[src/rtl/arb_pkg.sv]
// Shared types for the weighted round-robin arbiter: FSM states and arbitration modes.
package arb_pkg;

  typedef enum logic {
    IDLE  = 1'b0,
    GRANT = 1'b1
  } arb_state_e;

  typedef enum logic {
    ARB_FIXED = 1'b0,
    ARB_RR    = 1'b1
  } arb_mode_e;

endpackage

[src/rtl/rr_pick.sv]
// Combinational find-first-set over req, searching upward from ptr and
// wrapping from N-1 back to 0. ptr = 0 gives plain lowest-index priority.
module rr_pick #(
  parameter  int N     = 4,
  localparam int IDX_W = $clog2(N)
) (
  input  logic [N-1:0]     req,
  input  logic [IDX_W-1:0] ptr,
  output logic             found,
  output logic [IDX_W-1:0] idx
);

  // Scan offsets from farthest to nearest so the nearest set bit is written last.
  always_comb begin
    found = 1'b0;
    idx   = '0;
    for (int k = N - 1; k >= 0; k--) begin
      if (req[(int'(ptr) + k) % N]) begin
        found = 1'b1;
        idx   = IDX_W'((int'(ptr) + k) % N);
      end
    end
  end

endmodule

[src/rtl/wrr_arbiter.sv]
// Weighted round-robin / fixed-priority arbiter with registered one-hot grants.
// An owner keeps the grant for up to its burst weight in cycles (weight 0 acts
// as 1), loses it as soon as it drops its request, and is replaced on the same
// edge by the next winner so handovers never leave an idle bubble.
module wrr_arbiter
  import arb_pkg::*;
#(
  parameter  int N        = 4,
  parameter  int WEIGHT_W = 4,
  localparam int IDX_W    = $clog2(N)
) (
  input  logic                  clk,
  input  logic                  rst,
  input  logic [N-1:0]          req,
  input  logic [N*WEIGHT_W-1:0] weight,
  input  logic                  mode,
  output logic [N-1:0]          gnt,
  output logic [IDX_W-1:0]      gnt_id,
  output logic                  gnt_valid
);

  arb_state_e          state, state_nxt;
  arb_mode_e           mode_e;
  logic [N-1:0]        gnt_nxt;
  logic [IDX_W-1:0]    gnt_id_nxt;
  logic [IDX_W-1:0]    ptr, ptr_nxt;
  logic [WEIGHT_W-1:0] credit, credit_nxt;
  logic [WEIGHT_W-1:0] effw, effw_nxt;

  logic [IDX_W-1:0]    pick_ptr;
  logic                pick_found;
  logic [IDX_W-1:0]    pick_idx;
  logic [WEIGHT_W-1:0] win_w;
  logic [WEIGHT_W-1:0] win_effw;
  logic                owner_req;
  logic                release_own;
  logic                arb;

  assign mode_e   = arb_mode_e'(mode);
  // Fixed priority is round-robin search anchored at index 0.
  assign pick_ptr = (mode_e == ARB_RR) ? ptr : '0;

  rr_pick #(
    .N (N)
  ) u_pick (
    .req   (req),
    .ptr   (pick_ptr),
    .found (pick_found),
    .idx   (pick_idx)
  );

  // Burst length is latched from the winner's weight at issue time.
  assign win_w    = weight[int'(pick_idx)*WEIGHT_W +: WEIGHT_W];
  assign win_effw = (win_w == '0) ? WEIGHT_W'(1) : win_w;

  assign owner_req   = req[gnt_id];
  assign release_own = !owner_req || (credit == effw - 1'b1);
  assign gnt_valid   = |gnt;

  // Next-state: hold, extend the burst, hand over, or fall back to IDLE.
  always_comb begin
    state_nxt  = state;
    gnt_nxt    = gnt;
    gnt_id_nxt = gnt_id;
    ptr_nxt    = ptr;
    credit_nxt = credit;
    effw_nxt   = effw;
    arb        = 1'b0;

    case (state)
      IDLE: begin
        if (pick_found) arb = 1'b1;
      end
      GRANT: begin
        if (!release_own) begin
          credit_nxt = credit + 1'b1;
        end else if (pick_found) begin
          arb = 1'b1;
        end else begin
          state_nxt  = IDLE;
          gnt_nxt    = '0;
          gnt_id_nxt = '0;
          credit_nxt = '0;
        end
      end
      default: begin
        state_nxt = IDLE;
      end
    endcase

    if (arb) begin
      state_nxt         = GRANT;
      gnt_nxt           = '0;
      gnt_nxt[pick_idx] = 1'b1;
      gnt_id_nxt        = pick_idx;
      credit_nxt        = '0;
      effw_nxt          = win_effw;
      if (mode_e == ARB_RR) begin
        if (int'(pick_idx) == N - 1) ptr_nxt = '0;
        else                         ptr_nxt = pick_idx + 1'b1;
      end
    end
  end

  // State register; reset drops any grant immediately, even mid-burst.
  always_ff @(posedge clk) begin
    if (rst) begin
      state  <= IDLE;
      gnt    <= '0;
      gnt_id <= '0;
      ptr    <= '0;
      credit <= '0;
      effw   <= WEIGHT_W'(1);
    end else begin
      state  <= state_nxt;
      gnt    <= gnt_nxt;
      gnt_id <= gnt_id_nxt;
      ptr    <= ptr_nxt;
      credit <= credit_nxt;
      effw   <= effw_nxt;
    end
  end

endmodule

[config.mk]
export PLATFORM = ihp-sg13g2
export DESIGN_NAME = wrr_arbiter
export DESIGN_NICKNAME = d
export VERILOG_FILES = /design/src/rtl/arb_pkg.sv /design/src/rtl/rr_pick.sv /design/src/rtl/wrr_arbiter.sv
export SDC_FILE = /design/constraint.sdc
export NUM_CORES = 1
export LEC_CHECK = 0
export BUFFER_PORTS_ARGS = -buffer_cell sg13g2_buf_1
export CAP_MARGIN = 40
export CORE_MARGIN = 25
export CORE_UTILIZATION = 40
export DETAILED_ROUTE_END_ITERATION = 8
export GPL_TIMING_DRIVEN = 0
export PLACE_DENSITY = 0.64
export SLEW_MARGIN = 20
export SYNTH_ARGS = -nofsm -noshare
export SYNTH_HDL_FRONTEND = slang
export SYNTH_HIERARCHICAL = 1
export SYNTH_SLANG_ARGS = --single-unit
[constraint.sdc]
create_clock -name clk -period 2.65 [get_ports clk]
set_input_delay 0.1325 -clock clk [delete_from_list [all_inputs] [get_ports clk]]
set_output_delay 0.1325 -clock clk [all_outputs]
set_load 0.03 [all_outputs]
# After elaboration in Yosys (flattened, before gate mapping)
# Cells that the tools add are included.
# word_totals
ff_bits	17
latchBits	0
ramBits	0
rom_bits	0
in_bits	23
output_inout_bits	7
wordCells	83
n_memories	0
# classes
n_addsub	6
mul	0
div_mod_pow	0
magnitude_cmp	7
n_eq_ne	4
shift	1
muxes	41
bitwise_logic	4
reduce_logical	14
# op_table
op	count
two-way mux 4 bit	6
two-way mux 2 bit	10
two-way mux 1 bit	18
indexed part select 16 x 5 -> 4 bit	1
less-than comparator 3 x 4 -> 1 bit, second input constant	3
binary-select mux 1 bit (select 2 bit)	5
less-than comparator 2 x 3 -> 1 bit, second input constant	3
OR reduction 2 bit	4
adder 2 x 1 -> 2 bit, second input constant	2
adder 2 bit, second input constant	2
adder 4 x 1 -> 4 bit, second input constant	1
== test 4 bit	1
zero test 4 bit	1
AND reduction 2 bit	2
nonzero test 2 bit	2
OR reduction 4 bit	1
subtractor 4 x 1 -> 4 bit, second input constant	1
AND 1 bit, first input constant	3
AND reduction 3 bit	1
demux 1 bit (select 2 bit)	1
== test 2 x 1 -> 1 bit, second input constant	1
>= comparator 2 x 1 -> 1 bit, second input constant	1
inequality test 2 x 1 -> 1 bit, second input constant	1
inequality test 2 bit, second input constant	1
5 further kinds	5

# Longest topological paths before layout
# Gate-level depths: netlist of the first run.
# logic_depth
ltp_word	16
mapped_depth	9
mapped_depth_nobuf	8

# By module
# The synthesis of the first run kept the hierarchy.
# modules_own_cells
module	instances	cells_per_inst	area_each_um2	seq_area_each_um2
wrr_arbiter	1	112	1887.0	832.8
rr_pick	1	12	130.6	0.0

# Worst setup path before layout of the first run
# OpenSTA, ideal clock, no wires.
# synth_path
path_type	reg2reg
start	reg ptr[1]
end	reg effw[0]
setup_time_ns	0.119
t_arrival_ns	1.210
required_ns	2.531
slack_ns	1.321
path_stages_with_launch	10
n_path_buf	1
synth_period_minus_slack_ns	1.329
cell_sequence	dfrbpq_1 and2_1 nor2b_2 a21oi_1 a221oi_1 buf_4 mux4_1 nor3_1 o21ai_1 nand3_1
# synth_via
elab_chain_len	12
elab_cells_between_ends	29
classes_between	add/sub (3); shift (1); mux (24); reduce/logical (1)
# synth_lines
element	line	text
start, declared	wrr_arbiter.sv:26	logic [IDX_W-1:0] ptr, ptr_nxt;
start signal, assigned	wrr_arbiter.sv:118	ptr <= ptr_nxt;
two-way mux 2 bit *	wrr_arbiter.sv:41	assign pick_ptr = (mode_e == ARB_RR) ? ptr : '0;
net pick_ptr[1]	wrr_arbiter.sv:30	logic [IDX_W-1:0] pick_ptr;
adder 2 bit	rr_pick.sv:18, rr_pick.sv:20	
binary-select mux 1 bit (select 2 bit)	rr_pick.sv:18	if (req[(int'(ptr) + k) % N]) begin
two-way mux 1 bit (not written as such) (2 in series)	rr_pick.sv:18	
two-way mux 2 bit (3 in series)	rr_pick.sv:18	
two-way mux 2 bit *	rr_pick.sv:18	
net pick_idx[1]	wrr_arbiter.sv:32	logic [IDX_W-1:0] pick_idx;
indexed part select 16 x 5 -> 4 bit *	wrr_arbiter.sv:53	assign win_w = weight[int'(pick_idx)*WEIGHT_W +: WEIGHT_W];
zero test 4 bit	wrr_arbiter.sv:54	assign win_effw = (win_w == '0) ? WEIGHT_W'(1) : win_w;
two-way mux 4 bit *	wrr_arbiter.sv:54	
end signal, assigned	wrr_arbiter.sv:120	effw <= effw_nxt;
end, declared	wrr_arbiter.sv:28	logic [WEIGHT_W-1:0] effw, effw_nxt;
# The timed path passes the listed nets; every way through them passes the cells marked *. The select of a mux whose other input is x is not followed.
# A chain may end at the register's enable or synchronous reset.

# Worst setup path in the final report of the first run
# Same ends and word-level chain as after synthesis.

==> results.sh, run 1 <==
export IMPL_boundaryPins=30
export IMPL_drv_fanout=0
export IMPL_grt_first_pass_wirelength_microns=6310
export IMPL_fin_ws_ns=1.18
export IMPL_yosysTopAreaCellShare_pct=41.3
export IMPL_setup_tns_final_ns=0
export IMPL_ant_nets=0
export IMPL_powerDensity_nw_per_um2=283
export IMPL_total_power_mw=0.692
export IMPL_synth_ff_latch_count=17
export IMPL_leakage_nw=157
export IMPL_gr_total_overflow=0
export IMPL_hold_slack_ns=0.0748
export IMPL_dp_hpwl_microns=3360
export IMPL_layout_drive_gt1_share_pct=6.18
export IMPL_relSlewSlack_pct=81.8
export IMPL_cts_sinks=17
export IMPL_numCtsBuffers=5
export IMPL_required_ns=2.72
export IMPL_cpMaxStageDelayCell="mux4_1"
export IMPL_worstMarginPinSlew_ns=0.457
export IMPL_synth_area_leaders="dfrbpq_1 (41%), mux4_1 (9.4%), nand2_1 (7.6%)"
export IMPL_grt_use_total_pct=4.03
export IMPL_place_gp_congestion=0.566
export IMPL_clk_path_buf_depth=2
export IMPL_cts_resized=0
export IMPL_ys_warn_count=4
export IMPL_place_area_sq_um=2350
export IMPL_synth_area_sq_um=2020
export IMPL_rows=18
export IMPL_clk_pin_slew_ns=0.04
export IMPL_mostFrequentLayoutCells="buf_1 (30), nand2_1 (21), dfrbpq_1 (17), tiehi (17), o21ai_1 (13)"
export IMPL_combPwrFrac_pct=23.3
export IMPL_fin_skew_ns=0.00163
export IMPL_rsz0062_at_grt="false"
export IMPL_outcome="completed"
export IMPL_grt_pass1_vias=1014
export IMPL_final_common_cell="buf_1"
export IMPL_hp_class="in2reg"
export IMPL_synth_compound_area_share_pct=13.7
export IMPL_final_design_area_no_fill_sq_um=2440
export IMPL_htreeDepth=2
export IMPL_synthCells=124
export IMPL_area_delta_synth_final_pct=21.0
export IMPL_synthXorXnorAreaFrac_pct=4.32
export IMPL_synth_simple_area_share_pct=26.0
export IMPL_wl_per_cell_microns=22.3
export IMPL_core_area_sq_um=4800
export IMPL_clockPowerShare_pct=19.5
export IMPL_path_delay_family="simple AND/OR/NAND/NOR gates"
export IMPL_crit_type="reg2reg"
export IMPL_drc=0
export IMPL_worstPathCellList="and2_1 > nor2b_2 > a21oi_1 > a221oi_1 > buf_4 > mux4_1 > nor3_1 > o21ai_1 > nand3_1"
export IMPL_pwr_share_seq_pct=57.2
export IMPL_setup_viol=0
export IMPL_grt_antenna_before_repair=0
export IMPL_grt_max_degree=9
export IMPL_cp_num_buf_inv=1
export IMPL_p_int_mw=0.530
export IMPL_end_kind="flop"
export IMPL_synth_cell_types=26
export IMPL_min_period_ns=1.47
export IMPL_die_width_microns=121
export IMPL_clock_latency_ns=0.19
export IMPL_postCtsSetupBuffers=0
export IMPL_taps=0
export IMPL_wl_microns=3970
export IMPL_cap_violations=0
export IMPL_drtPass1Iterations=4
export IMPL_n_antenna_cell=0
export IMPL_avgSynthCellArea_sq_um=16.3
export IMPL_final_nets=200
export IMPL_cts_tree="built"
export IMPL_muxShareOfSynthArea_pct=9.44
export IMPL_cts_root_buffer="buf_4"
export IMPL_pre_cts_ws_ns=1.12
export IMPL_finalMaxSlewViolations=0
export IMPL_io_buffers=28
export IMPL_die_y_microns=121
export IMPL_holdBufCountCts=0
export IMPL_max_freq_mhz=678
export IMPL_dieArea_sq_um=14600
export IMPL_viasPerCell=5.46
export IMPL_first_iter_violations=77
export IMPL_critical_path_max_fanout=7
export IMPL_ir_worst_vdd_mv=2.66
export IMPL_vias=972
export IMPL_start_util_pct=42.0
export IMPL_synth_comb_area_leader="simple AND/OR/NAND/NOR gates"
export IMPL_power_switching_mw=0.161
export IMPL_arrival_ns=1.54
export IMPL_cpPeakStageDelay_ns=0.25
export IMPL_worstSetupStartpointType="flop"
export IMPL_final_hold_viol_count=0
export IMPL_switching_share_pct=23.3
export IMPL_synth_seq_area_share_pct=41.3
export IMPL_period_share_pct=55.6
export IMPL_synth_top_area_cell="dfrbpq_1"
## cells in the mapped netlist, drive strengths merged
cell and n:
nor3 4, nand2 22, a221oi 3, dfrbpq 17
nand3 7, nand4 2, mux4 5, o21ai 13
a21oi 7, tiehi 1, and3 2, inv 6
buf 4, a21o 4, and2 3, or4 3
or2 2, xnor2 3, nand3b 2, nand2b 7
nor2b 2, nor2 2, xor2 3
## worst paths after layout
check / from / to / slack (ns) / cells after the start
worst max-delay path: ptr[1] / effw[0] / 1.18 / 9
worst min-delay path: rst / credit[1] / 0.07 / 2
worst max register to register: ptr[1] / effw[0] / 1.18 / 9
worst min register to register: ptr[0] / ptr[0] / 0.30 / 2
## per-layer routing
layer | share of wire, % | routed length [microns] | global-route usage (%) | up-vias
Metal1 | - | - | - | 549
Metal2 | 52 | 2060 | 9.95 | 415
Metal3 | 47 | 1870 | 6.54 | 8
Metal4 | 0.93 | 37 | 0 | 0
Metal5 | 0 | 0 | 0 | -
## stage by stage
stage | utilization, % | cells
floorplan | - | 140
global placement | 48.7 | 168
global route | 50.8 | 178
CTS | 50.8 | 178
detailed placement | 49.0 | 170
finish | 50.8 | 178
## power groups by stage
stage	logic (mW)	clock network (mW)	registers, mW
after floorplan	0.116	0	0.405
final	0.161	0.135	0.396
after global routing	0.177	0.154	0.398
after CTS	0.162	0.140	0.396
after global placement	0.156	0	0.399
after detailed placement	0.162	0	0.400
## cells by family after synthesis
logic type,count (synthesis)
compound gates,27
xor+xnor,6
buf+inv,10
flops,17
mux,5
other cells,1
simple gates,58
## sequential cells by signal, indices dropped and copies added, names as in the netlist
signal and flops:
credit 4, effw 4, gnt 4, gnt_id 2
ptr 2, state 1
## worst reg2reg max path: cells and delay by family (launching register included)
kind | cells | stage delay, ns
flip-flops | 1 | 0.18
multiplexers | 1 | 0.26
AO/OA/AOI/OAI | 3 | 0.30
AND/OR/NAND/NOR | 4 | 0.46
buffers and inverters | 1 | 0.17
## final cells by class
| class | instances | area, sq um |
|---|---|---|
| fillers | 291 | 2360 |
| multi-input cells | 96 | 1080 |
| flip-flops and latches | 17 | 833 |
| repair buffers | 30 | 218 |
| tie cells | 17 | 123 |
| clock buffers | 5 | 72.6 |
| plain buffers | 4 | 67.1 |
| inverters | 6 | 32.7 |
| clock inverters | 3 | 16.3 |
Power figures use the tool's default switching activity.
==> run 2, diff against run 1 <==
--- a/config.mk
+++ b/config.mk
@@ -11,7 +11,7 @@
 export CORE_UTILIZATION = 40
 export DETAILED_ROUTE_END_ITERATION = 8
 export GPL_TIMING_DRIVEN = 0
-export PLACE_DENSITY = 0.64
+export PLACE_DENSITY = 0.67
 export SLEW_MARGIN = 20
 export SYNTH_ARGS = -nofsm -noshare
 export SYNTH_HDL_FRONTEND = slang
==> constraint.sdc (replaced) <==
create_clock -name clk -period 1.29 [get_ports clk]
set_input_delay 0.0645 -clock clk [delete_from_list [all_inputs] [get_ports clk]]
set_output_delay 0.0645 -clock clk [all_outputs]
set_load 0.03 [all_outputs]
==> results.sh, run 2 (same netlist as run 1, synthesis figures left out) <==
export IMPL_outcome="finished with violations"
export IMPL_violations="negative setup slack"
export IMPL_mostFrequentLayoutCells="buf_1 (43), nand2_1 (17), tiehi (17)"
export IMPL_cp_endpoint="effw[0]"
export IMPL_drv_fanout=0
export IMPL_powerDensity_nw_per_um2=567
export IMPL_hp_class="in2reg"
export IMPL_drc=0
export IMPL_final_instance_count_excl_fill=196
export IMPL_r2r_start="ptr[1]"
export IMPL_wl_metal4_microns=49
export IMPL_min_period_ns=1.36
export IMPL_die_y_microns=121
export IMPL_metal2_length_microns=2130
export IMPL_io_buffers=28
export IMPL_wl_metal3_microns=1980
export IMPL_clock_latency_ns=0.19
export IMPL_cts_tree="built"
export IMPL_holdBufCountCts=0
export IMPL_p_int_mw=1.15
export IMPL_max_freq_mhz=738
export IMPL_final_nets=218
export IMPL_cpMaxStageDelayCell="mux4_1"
export IMPL_final_design_area_no_fill_sq_um=2660
export IMPL_reg2reg_depth=9
export IMPL_grt_use_metal2_pct=9.99
export IMPL_setup_tns_final_ns=-0.117
export IMPL_cp_num_cells=9
export IMPL_wl_per_cell_microns=21.2
export IMPL_path_delay_family="simple AND/OR/NAND/NOR gates"
export IMPL_combPwrFrac_pct=27.0
export IMPL_gr_total_overflow=0
export IMPL_cap_violations=0
export IMPL_final_common_cell="buf_1"
export IMPL_worstSetupStartpointType="flop"
export IMPL_fin_ws_ns=-0.0657
export IMPL_cp_num_buf_inv=1
export IMPL_required_ns=1.36
export IMPL_vias=1083
export IMPL_cts_root_buffer="buf_4"
export IMPL_grt_first_pass_wirelength_microns=6490
export IMPL_ir_worst_vdd_mv=4.33
export IMPL_n_antenna_cell=0
export IMPL_crit_start="ptr[1]"
export IMPL_top_usage_layer="Metal2"
export IMPL_switching_share_pct=23.9
export IMPL_final_hold_viol_count=0
export IMPL_worstPathCellList="and2_2 > nor2b_2 > a21oi_2 > a221oi_1 > buf_4 > mux4_1 > nor3_2 > o21ai_1 > nand3_1"
export IMPL_leakage_nw=144
export IMPL_period_share_pct=105
export IMPL_layout_drive_gt1_share_pct=16.3
export IMPL_fin_skew_ns=0.00318
export IMPL_taps=0
export IMPL_pwr_share_seq_pct=54.2
export IMPL_htreeDepth=2
export IMPL_place_area_sq_um=2350
export IMPL_first_iter_violations=67
export IMPL_boundaryPins=30
export IMPL_clockPowerShare_pct=18.8
export IMPL_hold_slack_ns=0.00815
export IMPL_dp_cells=170
export IMPL_numCtsBuffers=5
export IMPL_grt_use_total_pct=4.14
export IMPL_timing_rr_end="effw[0]"
export IMPL_top_regs="credit x4, effw x4, gnt x4"
export IMPL_end_kind="flop"
export IMPL_r2r_setup_slack_ns=-0.07
export IMPL_ant_nets=0
export IMPL_clk_path_buf_depth=2
export IMPL_arrival_ns=1.42
export IMPL_use_metal4_pct=0
export IMPL_critical_path_max_fanout=7
export IMPL_grt_max_degree=9
export IMPL_finalMaxSlewViolations=0
export IMPL_power_switching_mw=0.360
export IMPL_grt_antenna_before_repair=0
export IMPL_cpPeakStageDelay_ns=0.26
export IMPL_cts_sinks=17
export IMPL_wl_microns=4160
export IMPL_viasPerCell=5.53
export IMPL_relSlewSlack_pct=92.4
export IMPL_final_util_pct=55.4
export IMPL_rsz0062_at_grt="true"
export IMPL_clk_pin_slew_ns=0.04
export IMPL_drtPass1Iterations=4
export IMPL_crit_type="reg2reg"
export IMPL_die_width_microns=121
export IMPL_setup_viol=5
export IMPL_start_util_pct=42.0
export IMPL_dieArea_sq_um=14600
export IMPL_grt_util_metal3_pct=6.89
export IMPL_core_area_sq_um=4800
export IMPL_grt_pass1_vias=1084
export IMPL_dp_hpwl_microns=3350
export IMPL_place_gp_congestion=0.564
export IMPL_worstMarginPinSlew_ns=0.191
export IMPL_area_delta_synth_final_pct=31.8
export IMPL_rows=18
-- run 2: final cells by class --
| class | count | area [sq um] |
|---|---|---|
| multi-input cells | 96 | 1120 |
| repair buffers | 48 | 386 |
| clock inverters | 3 | 16.3 |
| tie cells | 17 | 123 |
| fillers | 285 | 2140 |
| plain buffers | 4 | 67.1 |
| clock buffers | 5 | 72.6 |
| flip-flops and latches | 17 | 844 |
| inverters | 6 | 34.5 |
-- run 2: power by group through the flow --
stage	sequential, mW	clock (mW)	combinational (mW)
floorplan	0.832	0	0.239
CTS	0.819	0.284	0.361
global placement	0.820	0	0.320
finish	0.818	0.283	0.407
detailed placement	0.823	0	0.331
global route	0.823	0.313	0.448
-- run 2: repair_timing --
action                     4_1_cts  5_1_grt
hold endpoints to repair         0        0
pin swaps                       11       18
setup endpoints to repair       10       12
setup buffers                    8       11
resized for setup               11        9
-- run 2: how the worst min path moves through the flow --
stage          start         to  slack, ns  depth (start not counted)
6_report         rst  credit[1]      0.008                          2
4_1_cts          rst  credit[1]      0.005                          2
5_1_grt          rst  credit[1]      0.001                          2
3_5_place_dp     rst  credit[1]       0.21                          2
3_3_place_gp     rst    effw[1]       0.24                          2
2_1_floorplan    rst  credit[1]       0.22                          2
-- run 2: per-layer routing --
| layer | up-vias | share of wire, % |
|---|---|---|
| Metal5 | - | 0 |
| Metal4 | 0 | 1.2 |
| Metal3 | 24 | 48 |
| Metal2 | 472 | 51 |
| Metal1 | 587 | - |
-- run 2: per-stage QoR --
step,worst slack (ns),power [mW]
floorplan,0.00506,1.07
global placement,-0.0983,1.14
detailed placement,-0.136,1.15
CTS,-0.0823,1.46
global route,-0.168,1.58
finish,-0.0657,1.51
==> run 3, diff against run 2 <==
--- a/config.mk
+++ b/config.mk
@@ -8,10 +8,10 @@
 export BUFFER_PORTS_ARGS = -buffer_cell sg13g2_buf_1
 export CAP_MARGIN = 40
 export CORE_MARGIN = 25
-export CORE_UTILIZATION = 40
+export CORE_UTILIZATION = 49
 export DETAILED_ROUTE_END_ITERATION = 8
 export GPL_TIMING_DRIVEN = 0
-export PLACE_DENSITY = 0.67
+export PLACE_DENSITY = 0.79
 export SLEW_MARGIN = 20
 export SYNTH_ARGS = -nofsm -noshare
 export SYNTH_HDL_FRONTEND = slang
==> results.sh, run 3 (same netlist as run 1, synthesis figures left out) <==
export IMPL_reg2reg_depth=9
export IMPL_dp_cells=170
export IMPL_multi_input_comb_area_sq_um=1110
export IMPL_cts_sinks=17
export IMPL_rsz0062_at_grt="true"
export IMPL_mostFrequentLayoutCells="buf_1 (44), nand2_1 (18), tiehi (17)"
export IMPL_worstSetupStartpointType="flop"
export IMPL_rows=16
export IMPL_violations="negative setup slack"
export IMPL_ff_latch_area_sq_um=842
export IMPL_cts_root_buffer="buf_2"
export IMPL_worstHoldStart="rst"
export IMPL_grt_max_degree=9
export IMPL_max_freq_mhz=732
export IMPL_core_area_sq_um=3830
export IMPL_clock_latency_ns=0.19
export IMPL_wl_per_cell_microns=23.4
export IMPL_dieArea_sq_um=13000
export IMPL_io_buffers=28
export IMPL_grt_pass1_vias=1137
export IMPL_final_design_area_no_fill_sq_um=2690
export IMPL_start_util_pct=52.7
export IMPL_drv_fanout=0
export IMPL_layout_drive_gt1_share_pct=15.5
export IMPL_boundaryPins=30
export IMPL_fillers=192
export IMPL_clk_pin_slew_ns=0.06
export IMPL_final_instance_count_excl_fill=200
export IMPL_gr_total_overflow=0
export IMPL_cts_tree="built"
export IMPL_worstMarginPinSlew_ns=0.232
export IMPL_finalMaxSlewViolations=0
export IMPL_hp_class="in2reg"
export IMPL_top_regs="credit x4, effw x4, gnt x4"
export IMPL_leakage_nw=86.8
export IMPL_wl_microns=4680
export IMPL_clk_path_buf_depth=2
export IMPL_period_share_pct=106
export IMPL_relSlewSlack_pct=90.7
export IMPL_hold_slack_ns=0.117
export IMPL_place_gp_congestion=0.579
export IMPL_taps=0
export IMPL_die_y_microns=114
export IMPL_grt_first_pass_wirelength_microns=6780
export IMPL_dp_hpwl_microns=3400
export IMPL_drc=0
export IMPL_required_ns=1.36
export IMPL_numCtsBuffers=5
export IMPL_area_delta_synth_final_pct=33.2
export IMPL_final_hold_viol_count=0
export IMPL_grt_use_total_pct=4.90
export IMPL_crit_type="reg2reg"
export IMPL_end_kind="flop"
export IMPL_final_nets=222
export IMPL_powerDensity_nw_per_um2=547
export IMPL_die_width_microns=114
export IMPL_vias=1146
export IMPL_drtPass1Iterations=4
export IMPL_min_period_ns=1.37
export IMPL_outcome="finished with violations"
export IMPL_htreeDepth=2
export IMPL_setup_viol=11
export IMPL_critical_path_max_fanout=7
export IMPL_ir_worst_vdd_mv=4.55
export IMPL_crit_start="ptr[1]"
export IMPL_grt_antenna_before_repair=0
export IMPL_min_path_cells=4
export IMPL_r2r_start="ptr[1]"
export IMPL_cap_violations=0
export IMPL_arrival_ns=1.44
export IMPL_viasPerCell=5.73
export IMPL_ant_nets=0
export IMPL_n_antenna_cell=0
export IMPL_fin_skew_ns=0.00519
export IMPL_final_common_cell="buf_1"
export IMPL_place_area_sq_um=2350
export IMPL_first_iter_violations=140
export IMPL_fin_ws_ns=-0.0766
## run 3: path summary, 6_finish.rpt
check	to	slack, ns
hold reg to reg	ptr[0]	0.31
setup reg to reg	effw[0]	-0.08
setup / recovery	effw[0]	-0.08
hold / removal	credit[0]	0.12
## run 3: routing by layer
metal	GRT usage [%]	part of all wire, %	vias to the layer above	routed length, microns
Metal1	-	-	592	-
Metal2	12.0	50	505	2360
Metal3	7.70	43	49	2040
Metal4	0.411	6.0	0	283
Metal5	0	0	-	0
## run 3: power breakdown
group	internal, mW	switching (mW)
Combinational	0.225	0.214
Clock	0.0842	0.131
Sequential	0.783	0.0324
## run 3: final cells by class
cell class	count	share of cell area (%)
Clock inverter	3	0.608
Clock buffer	5	1.69
Buffer	4	2.50
Sequential cell	17	31.3
Tie cell	17	4.59
Timing Repair Buffer	52	16.7
Multi-Input combinational cell	96	41.4
Inverter	6	1.22
## run 3: critical path, stage by stage, from the launching register on
cell and delay (ns):
dfrbpq_1 0.19, and2_2 0.13, nor2b_2 0.13, a21oi_1 0.04
a221oi_1 0.16, buf_4 0.16, mux4_1 0.25, nor3_2 0.08
o21ai_1 0.07, nand3_1 0.05
## run 3: metrics by stage
stage	power, mW	worst slack [ns]	util, %	setup TNS, ns
global placement	1.14	-0.0861	61.0	-0.311
detailed placement	1.16	-0.157	61.4	-1.13
finish	1.47	-0.0766	70.1	-0.348
floorplan	1.07	0.00506	-	0
CTS	1.39	-0.0964	66.1	-0.221
global route	1.54	-0.181	70.1	-1.43
## run 3: what timing repair did
item | 4_1_cts | 5_1_grt
resized for setup | 9 | 11
endpoints found under the setup margin | 10 | 12
endpoints found under the hold margin | 1 | 0
hold buffers | 1 | 0
setup buffers | 11 | 11
pin swaps | 9 | 15
